## src/rtl/lvds_channel_sequencer.sv

```systemverilog
// Steps an LVDS line selector through the enabled channels of a latched mask,
// holding each channel for a dwell time followed by an optional all-off guard gap.
//
// state   | meaning
// --------+----------------------------------------------------------
// S_IDLE  | no scan in progress, waiting for start
// S_DWELL | channel j driven (ch_en=1) for the latched dwell length
// S_GAP   | guard interval after a channel, all lines off, j held
module lvds_channel_sequencer #(
    parameter int DWELL_W    = 16,
    parameter int GAP_CYCLES = 4
) (
    input  logic               clk_100Mz,
    input  logic               rst_n,
    input  logic               start,
    input  logic               stop,
    input  logic               continuous,
    input  logic [7:0]         ch_mask,
    input  logic [DWELL_W-1:0] dwell_len,
    output logic [2:0]         j,
    output logic               ch_en,
    output logic               busy,
    output logic               scan_done,
    output logic [15:0]        scan_cnt,
    output logic               err_mask_empty
);

    localparam int GAP_W = (GAP_CYCLES > 1) ? $clog2(GAP_CYCLES) : 1;
    localparam logic [GAP_W-1:0] GAP_LOAD = (GAP_CYCLES > 0) ? GAP_W'(GAP_CYCLES - 1) : '0;

    typedef enum logic [1:0] {
        S_IDLE  = 2'd0,
        S_DWELL = 2'd1,
        S_GAP   = 2'd2
    } state_t;

    state_t             r_state,   w_state_nx;
    logic [2:0]         r_j,       w_j_nx;
    logic               r_ch_en,   w_ch_en_nx;
    logic               r_busy,    w_busy_nx;
    logic               r_done,    w_done_nx;
    logic               r_err,     w_err_nx;
    logic [15:0]        r_scan_cnt, w_scan_cnt_nx;
    logic [DWELL_W-1:0] r_dcnt,    w_dcnt_nx;
    logic [GAP_W-1:0]   r_gcnt,    w_gcnt_nx;
    logic [7:0]         r_mask,    w_mask_nx;
    logic [DWELL_W-1:0] r_dwell,   w_dwell_nx;
    logic               w_advance;
    logic [7:0]         w_above;

    function automatic logic [2:0] f_lowest(input logic [7:0] m);
        logic [2:0] idx;
        idx = '0;
        for (int k = 7; k >= 0; k--) begin
            if (m[k]) idx = 3'(k);
        end
        return idx;
    endfunction

    // Down-counter reload value; a zero dwell still gives one active cycle.
    function automatic logic [DWELL_W-1:0] f_dwell_load(input logic [DWELL_W-1:0] d);
        return (d == '0) ? '0 : d - DWELL_W'(1);
    endfunction

    // Enabled channels strictly above the current one.
    assign w_above = r_mask & (8'hFE << r_j);

    always_ff @(posedge clk_100Mz or negedge rst_n) begin
        if (!rst_n) begin
            r_state    <= S_IDLE;
            r_j        <= '0;
            r_ch_en    <= 1'b0;
            r_busy     <= 1'b0;
            r_done     <= 1'b0;
            r_err      <= 1'b0;
            r_scan_cnt <= '0;
            r_dcnt     <= '0;
            r_gcnt     <= '0;
            r_mask     <= '0;
            r_dwell    <= '0;
        end else begin
            r_state    <= w_state_nx;
            r_j        <= w_j_nx;
            r_ch_en    <= w_ch_en_nx;
            r_busy     <= w_busy_nx;
            r_done     <= w_done_nx;
            r_err      <= w_err_nx;
            r_scan_cnt <= w_scan_cnt_nx;
            r_dcnt     <= w_dcnt_nx;
            r_gcnt     <= w_gcnt_nx;
            r_mask     <= w_mask_nx;
            r_dwell    <= w_dwell_nx;
        end
    end

    always_comb begin
        w_state_nx    = r_state;
        w_j_nx        = r_j;
        w_ch_en_nx    = r_ch_en;
        w_busy_nx     = r_busy;
        w_done_nx     = 1'b0;
        w_err_nx      = 1'b0;
        w_scan_cnt_nx = r_scan_cnt;
        w_dcnt_nx     = r_dcnt;
        w_gcnt_nx     = r_gcnt;
        w_mask_nx     = r_mask;
        w_dwell_nx    = r_dwell;
        w_advance     = 1'b0;

        case (r_state)
            S_IDLE: begin
                if (start && !stop) begin
                    if (ch_mask != 8'h00) begin
                        w_mask_nx  = ch_mask;
                        w_dwell_nx = dwell_len;
                        w_state_nx = S_DWELL;
                        w_j_nx     = f_lowest(ch_mask);
                        w_ch_en_nx = 1'b1;
                        w_busy_nx  = 1'b1;
                        w_dcnt_nx  = f_dwell_load(dwell_len);
                    end else begin
                        w_err_nx = 1'b1;
                    end
                end
            end
            S_DWELL: begin
                if (r_dcnt != '0) begin
                    w_dcnt_nx = r_dcnt - DWELL_W'(1);
                end else if (GAP_CYCLES > 0) begin
                    w_state_nx = S_GAP;
                    w_ch_en_nx = 1'b0;
                    w_gcnt_nx  = GAP_LOAD;
                end else begin
                    w_advance = 1'b1;
                end
            end
            S_GAP: begin
                if (r_gcnt != '0) begin
                    w_gcnt_nx = r_gcnt - GAP_W'(1);
                end else begin
                    w_advance = 1'b1;
                end
            end
            default: begin
                w_state_nx = S_IDLE;
            end
        endcase

        if (w_advance) begin
            if (w_above != 8'h00) begin
                w_state_nx = S_DWELL;
                w_j_nx     = f_lowest(w_above);
                w_ch_en_nx = 1'b1;
                w_dcnt_nx  = f_dwell_load(r_dwell);
            end else begin
                w_done_nx     = 1'b1;
                w_scan_cnt_nx = r_scan_cnt + 16'd1;
                if (continuous) begin
                    w_state_nx = S_DWELL;
                    w_j_nx     = f_lowest(r_mask);
                    w_ch_en_nx = 1'b1;
                    w_dcnt_nx  = f_dwell_load(r_dwell);
                end else begin
                    w_state_nx = S_IDLE;
                    w_j_nx     = '0;
                    w_ch_en_nx = 1'b0;
                    w_busy_nx  = 1'b0;
                end
            end
        end

        // Abort overrides everything, including a coincident end of pass.
        if (stop && (r_state != S_IDLE)) begin
            w_state_nx    = S_IDLE;
            w_j_nx        = '0;
            w_ch_en_nx    = 1'b0;
            w_busy_nx     = 1'b0;
            w_done_nx     = 1'b0;
            w_scan_cnt_nx = r_scan_cnt;
        end
    end

    assign j              = r_j;
    assign ch_en          = r_ch_en;
    assign busy           = r_busy;
    assign scan_done      = r_done;
    assign scan_cnt       = r_scan_cnt;
    assign err_mask_empty = r_err;

endmodule

```

## config.mk

```make
export PLATFORM = asap7
export DESIGN_NAME = lvds_channel_sequencer
export DESIGN_NICKNAME = d
export VERILOG_FILES = /design/src/rtl/lvds_channel_sequencer.sv
export SDC_FILE = /design/constraint.sdc
export NUM_CORES = 1
export LEC_CHECK = 0
export CAP_MARGIN = 15
export CORE_MARGIN = 1
export CORE_UTILIZATION = 55
export CORNER = BC
export DETAILED_ROUTE_END_ITERATION = 10
export DONT_BUFFER_PORTS = 1
export GPL_TIMING_DRIVEN = 0
export PLACE_DENSITY = 0.74
export SLEW_MARGIN = 20
export SYNTH_ARGS = -nofsm -noshare
export SYNTH_HDL_FRONTEND = slang
export SYNTH_SLANG_ARGS = --single-unit
export TNS_END_PERCENT = 100
```

## constraint.sdc

```tcl
# times in ps, capacitances in fF
create_clock -name clk_100Mz -period 265 [get_ports clk_100Mz]
set_input_delay 26.5 -clock clk_100Mz [delete_from_list [all_inputs] [get_ports clk_100Mz]]
set_output_delay 26.5 -clock clk_100Mz [all_outputs]
set_load 5 [all_outputs]
```

==> flow_metrics.tcl, run 1 <==
set metrics [dict create \
    layout_worst_path_cycle_share 0.9802 \
    drt_iter0_drc 88 \
    vias 4789 \
    worst_path_most_repeated_cell "OR3x1" \
    clock.fmax_mhz 3850 \
    whs_ps 2.731 \
    start_kind "flop" \
    vias_per_cell 7.032 \
    required_ps 298 \
    finalClockSkew_ps 3.249 \
    slew_violations 0 \
    yosys_warnings 1 \
    multiInputGateArea_um2 35.84 \
    power.leakage_nw 38.14 \
    clkTransAtPathRegs_ps 17 \
    wl_m3_um 652 \
    synth_top_area_share 0.3880 \
    power_density_nw_per_um2 28850 \
    setup_viol_count_final 0 \
    portBuffers 0 \
    ys_seq_elements 67 \
    synth_common_cells "67 x DFFASRHQNx1, 49 x INVx1, 47 x AO21x1" \
    r2r_start "r_state[0]$_DFFE_PN0P_" \
    fin_nets 625 \
    drc 0 \
    max_cap_violations 0 \
    netlist_top_cells_area "DFFASRHQNx1 39%, XNOR2x2 6.4%, AO21x1 6.3%" \
    synth_most_common_cell "DFFASRHQNx1" \
    endpoint_kind "flop" \
    m2Wirelength_um 465 \
    relSlewSlack 0.2682 \
    holdCritPathClass "in -> reg" \
    synth_cell_types 34 \
    grt_usage 0.09730 \
    rr_endpoint "scan_cnt[12]$_DFFE_PN0P_" \
    critPathKind "reg -> reg" \
    fill_cells 643 \
    synth_xor_area_frac 0.08998 \
    antenna-diode-count 0 \
    netlist_instances 471 \
    status "complete, no violations" \
    critPathMaxStageDelay_ps 41 \
    numCtsBuffers 9 \
    timing.final.ws_setup_ps 5.247 \
    syn_area_per_cell_um2 0.1390 \
    rows 40 \
    antenna_left 0 \
    synthAdderAreaFrac 0 \
    hold_depth 3 \
    synthesis.area_um2 65.46 \
    cts.path.max_buffers 2 \
    drt-pass1-iter-count 4 \
    gp_congestion 0.5664 \
    root_buffer "BUFx4" \
    fin_setup_tns_ps 0 \
    min_to "r_dwell[12]$_DFFE_PN0P_" \
    areaGrowthSynthToFinish_pct 15.79 \
    hpwl_um 976 \
    tightest_slew_ps 234.2 \
    regArea_um2 25.40 \
    dpl_worst_slack_ps 6.533 \
    max-vdd-ir-drop_uv 18970 \
    synth-simple-area-share 0.2176 \
    die_x_um 12.91 \
    grt_max_degree 68 \
    grt_overflow 0 \
    arrival_ps 292 \
    worstHoldStart "dwell_len[12]" \
    pin_count 52 \
    yosys.area.top_type "DFFASRHQNx1" \
    r2r_cells 8 \
    drive_above_1_share 0.3161 \
    die-area_um2 166.6 \
    crit_buf_inv 2 \
    grt_pass1_wl_um 2111 \
    crit_chain "BUFx3 > NAND2x1 > OR3x1 > OR3x1 > OR4x1 > BUFx6f > OR5x1 > XNOR2x1" \
    start_util 0.5585 \
    wl_m4_um 131 \
    htreeDepth 3 \
    cts_tree "built" \
    clk_latency_ps 47 \
    grt_pass1_vias 4493 \
    die_h_um 12.91 \
    routedWlPerCell_um 1.899 \
    final-hold-violation-count 0 \
    coreArea_um2 117.2 \
    numClockSinks 67 \
    crit_family "simple AND/OR/NAND/NOR gates" \
    synth_ff_type "DFFASRHQNx1" \
    rsz0062_at_grt "false" \
    ys_seq_area_frac 0.3880 \
    cp_max_fo 10 \
    synth_compound_area_frac 0.2399 \
    fin_crit_ps 259.8 \
    async_reset_ff_frac 1.000 \
    slowest_stage "DFFASRHQNx1" \
    wl_um 1293 \
    rrSetupSlack_ps 5 \
    synth_comb_area_leader "compound AO/OA/AOI/OAI gates" \
]
==> cells in the final DEF, fill, tap and decap left out, drive strengths merged <==
cell type,count
BUF,84
DFFASRHQN,67
TIEHI,67
INV,53
AO21,48
XNOR2,34
AND2,29
NAND2,25
NOR2,23
OR3,22
OA21,19
AOI21,14
OAI21,13
AND4,12
OA211,12
AO221,11
AND3,11
OR4,10
OR2,8
OR5,8
AO22,7
AND5,5
AO222,5
OAI22,4
AOI22,3
AO32,2
XOR2,2
AOI211,2
NAND3,1
==> how the worst max path moves through the flow <==
stage,cells past startpoint,start,end,slack (ps)
2_1_floorplan,9,j[2]$_DFFE_PN0P_,scan_cnt[12]$_DFFE_PN0P_,19
3_3_place_gp,8,r_state[0]$_DFFE_PN0P_,scan_cnt[12]$_DFFE_PN0P_,8
3_5_place_dp,8,r_state[0]$_DFFE_PN0P_,scan_cnt[12]$_DFFE_PN0P_,7
4_1_cts,8,r_state[0]$_DFFE_PN0P_,scan_cnt[12]$_DFFE_PN0P_,3
5_1_grt,9,r_state[1]$_DFFE_PN0P_,r_mask[4]$_DFFE_PN0P_,0.4
6_report,8,r_state[0]$_DFFE_PN0P_,scan_cnt[12]$_DFFE_PN0P_,5
==> where the power goes <==
group          total [mW]  internal, mW  switching (mW)
clock network       0.260         0.120           0.140
logic                1.19         0.627           0.562
registers           0.737         0.564           0.174
total                2.19          1.31           0.876
==> per-layer routing <==
layer	up-vias	part of all wire	track usage
M6	0	0	0
M5	0	0.033	0.02658
M4	44	0.10	0.02910
M1	1839	-	-
M7	-	0	0
M2	2629	0.36	0.2178
M3	277	0.50	0.2027
==> kinds of logic after synthesis <==
kind of cell    after synthesis
flops                        67
xor+xnor                     36
simple gates                154
buf+inv                      73
other cells                   1
compound gates              140
==> cell type report <==
| type | instances | area share |
|---|---|---|
| tie | 67 | 0.03866 |
| clock inverter | 3 | 0.003655 |
| buffer | 23 | 0.02635 |
| inverter | 50 | 0.02904 |
| multi-input combinational | 330 | 0.4728 |
| sequential | 67 | 0.3351 |
| tap | 80 | 0.03078 |
| clock buffer | 13 | 0.01731 |
| timing repair buffer | 48 | 0.04636 |
==> through the flow <==
| stage | util | power [mW] | cell area [µm²] | instances |
|---|---|---|---|---|
| global placement | 0.6030 | 1.833 | 70.68 | 617 |
| CTS | 0.6458 | 2.185 | 75.70 | 680 |
| floorplan | - | 1.741 | 68.35 | 537 |
| finish | 0.6466 | 2.187 | 75.80 | 681 |
| global route | 0.6466 | 2.266 | 75.80 | 681 |
| detailed placement | 0.6030 | 1.846 | 70.68 | 617 |
==> sequential cells by signal (all words and copies together) (netlist names) <==
| signal | count |
|---|---|
| r_dcnt | 16 |
| r_dwell | 16 |
| scan_cnt | 16 |
| r_mask | 8 |
| j | 3 |
| r_gcnt | 2 |
| r_state | 2 |
| busy | 1 |
| ch_en | 1 |
| err_mask_empty | 1 |
| scan_done | 1 |
==> tightest hold or removal path, delay by kind of cell <==
family / cells / cell delay (ps)
AOI/OAI and AO/OA: 1 / 14
buffers and inverters: 2 / 23
==> repair_timing <==
action,in CTS,in global routing
hold buffers,47,0
setup endpoints to repair,0,7
setup buffers,0,1
hold endpoints to repair,98,0
gates resized for setup,0,1
Note: power is estimated with default switching activity, not from simulation.
==> run 2, diff against run 1 <==
==> constraint.sdc (replaced) <==
# times in ps, capacitances in fF
create_clock -name clk_100Mz -period 240 [get_ports clk_100Mz]
set_input_delay 24 -clock clk_100Mz [delete_from_list [all_inputs] [get_ports clk_100Mz]]
set_output_delay 24 -clock clk_100Mz [all_outputs]
set_load 5 [all_outputs]
==> run 2 against run 1 <==
The flow now finishes with violations (setup timing). Critical path depth up 1. Clock skew is 0.50 ps higher. Hold slack worse by 0.33 ps. Clock power grew 19%. Sequential share of layout area fell by 1.2 points. Final cell count rose by 4.0%. Total power rose by 13%. Global-route usage rose by 0.37 points. Count of clock-buffer cells in the layout unchanged. Non-clock buffer count is 27 higher.
==> flow_metrics.tcl, run 2 (synthesis gave the netlist of run 1 again) <==
set metrics [dict create \
    grt_pass1_wl_um 2173 \
    layout_common_cells "76 x BUFx2, 67 x DFFASRHQNx1, 67 x TIEHIx1" \
    hpwl_um 962.5 \
    grt_max_degree 68 \
    grt_overflow 0 \
    htreeDepth 3 \
    placed_cell_area_um2 70.68 \
    power_density_nw_per_um2 31550 \
    cts.path.max_buffers 2 \
    r2r_start "j[2]$_DFFE_PN0P_" \
    cts_tree "built" \
    p_total_mw 2.481 \
    critPathKind "reg -> reg" \
    wl_um 1359 \
    final_area_um2 78.62 \
    hold_depth 3 \
    pin_count 52 \
    slew_violations 0 \
    drt-pass1-iter-count 4 \
    finalClockSkew_ps 3.748 \
    drive_above_1_share 0.3503 \
    fin_crit_ps 247.6 \
    dpl_worst_slack_ps -17.10 \
    numCtsBuffers 9 \
    endpoint_kind "flop" \
    r2r_cells 9 \
    cp_max_fo 5 \
    setup_viol_count_final 8 \
    arrival_ps 281 \
    relSlewSlack 0.2530 \
    rsz0062_at_grt "true" \
    vias_per_cell 7.028 \
    rr_endpoint "scan_cnt[14]$_DFFE_PN0P_" \
    grt_usage 0.1010 \
    rrSetupSlack_ps -8 \
    timing.final.ws_setup_ps -7.607 \
    clk_latency_ps 48 \
    power.leakage_nw 41.24 \
    start_kind "flop" \
    rows 40 \
    clock.fmax_mhz 4039 \
    areaGrowthSynthToFinish_pct 20.09 \
    worstHoldStart "dwell_len[5]" \
    portBuffers 0 \
    max_cap_violations 0 \
    drc 0 \
    vias 4976 \
    gp_congestion 0.5618 \
    clkTransAtPathRegs_ps 17 \
    numClockSinks 67 \
    drt_iter0_drc 96 \
    antenna_left 0 \
    max-vdd-ir-drop_uv 16550 \
    fill_cells 618 \
    tightest_slew_ps 239.1 \
    final-hold-violation-count 0 \
    layout_worst_path_cycle_share 1.032 \
    layout_commonest_cell "BUFx2" \
    die_x_um 12.91 \
    routedWlPerCell_um 1.919 \
    start_util 0.5585 \
    die-area_um2 166.6 \
    min_to "r_dwell[5]$_DFFE_PN0P_" \
    coreArea_um2 117.2 \
    root_buffer "BUFx4" \
    die_h_um 12.91 \
    status "complete, but fails checks" \
    holdCritPathClass "in -> reg" \
    violations "setup timing" \
    required_ps 273 \
    grt_pass1_vias 4580 \
    fin_nets 652 \
    antenna-diode-count 0 \
]
==> run 2: cell count changes in the layout (fill, tap and decap cells not counted), moves of 2 or more <==
cell,previous run,this run
BUFx3,3,15
BUFx2,67,76
BUFx6f,4,8
AND2x2,29,27
AND2x4,0,2
OR3x1,22,20
OR3x2,0,2
==> run 2: through the flow <==
step	utilization	setup TNS (ps)	hold slack, ps	cells
2_1_floorplan	-	-18.89	7.097	537
3_3_place_gp	0.6030	-130.5	13.02	617
3_5_place_dp	0.6030	-146.8	11.20	617
4_1_cts	0.6634	-53.92	0.04632	700
5_1_grt	0.6706	-80.60	0.3888	708
6_report	0.6706	-26.86	2.397	708
==> run 2: layout make-up <==
type                       count  area (µm²)  share of cell area
clock buffer                  13       1.473             0.01873
tie                           67       2.931             0.03728
tap                           80       2.333             0.02967
timing repair buffer          77       6.080             0.07734
sequential                    67       25.40              0.3231
multi-input combinational    330       36.04              0.4585
clock inverter                 3      0.2479            0.003153
inverter                      50       2.202             0.02800
buffer                        21       1.910             0.02430
==> run 2: critical path, cell delays in order, from the launching register on <==
cell and delay (ps):
DFFASRHQNx1 44, BUFx6f 18, BUFx6f 13, BUFx6f 11, AND4x1 14, OR3x2 30
OR4x1 37, BUFx6f 18, OR5x1 36, XNOR2x1 10
==> run 2: timing repair <==
action                     in CTS  in global routing
setup endpoints to repair      33                 31
pin swaps                      10                  8
hold endpoints to repair      102                  8
setup buffers                  14                  1
resized for setup               8                 10
hold buffers                   53                  8
gates cloned                    1                  0
==> run 2: power by group <==
| part | internal (mW) | switching (mW) |
|---|---|---|
| Clock | 0.154 | 0.155 |
| Combinational | 0.721 | 0.636 |
| Sequential | 0.622 | 0.192 |
| Total | 1.50 | 0.983 |
==> run 2: worst max-delay path by stage <==
stage / start / cells after the start / endpoint / slack, ps
CTS: j[2]$_DFFE_PN0P_ / 9 / scan_cnt[14]$_DFFE_PN0P_ / -11
finish: j[2]$_DFFE_PN0P_ / 9 / scan_cnt[14]$_DFFE_PN0P_ / -8
global route: j[2]$_DFFE_PN0P_ / 9 / scan_cnt[14]$_DFFE_PN0P_ / -13
floorplan: j[2]$_DFFE_PN0P_ / 9 / scan_cnt[12]$_DFFE_PN0P_ / -6
global placement: r_state[0]$_DFFE_PN0P_ / 8 / scan_cnt[12]$_DFFE_PN0P_ / -17
detailed placement: r_state[0]$_DFFE_PN0P_ / 8 / scan_cnt[12]$_DFFE_PN0P_ / -17
==> run 2: per-layer routing <==
layer / wire length (µm) / global-route usage
M2: 464 / 0.2257
M3: 706 / 0.2143
M4: 153 / 0.03199
M5: 34 / 0.02087
M6: 0 / 0
M7: 0 / 0
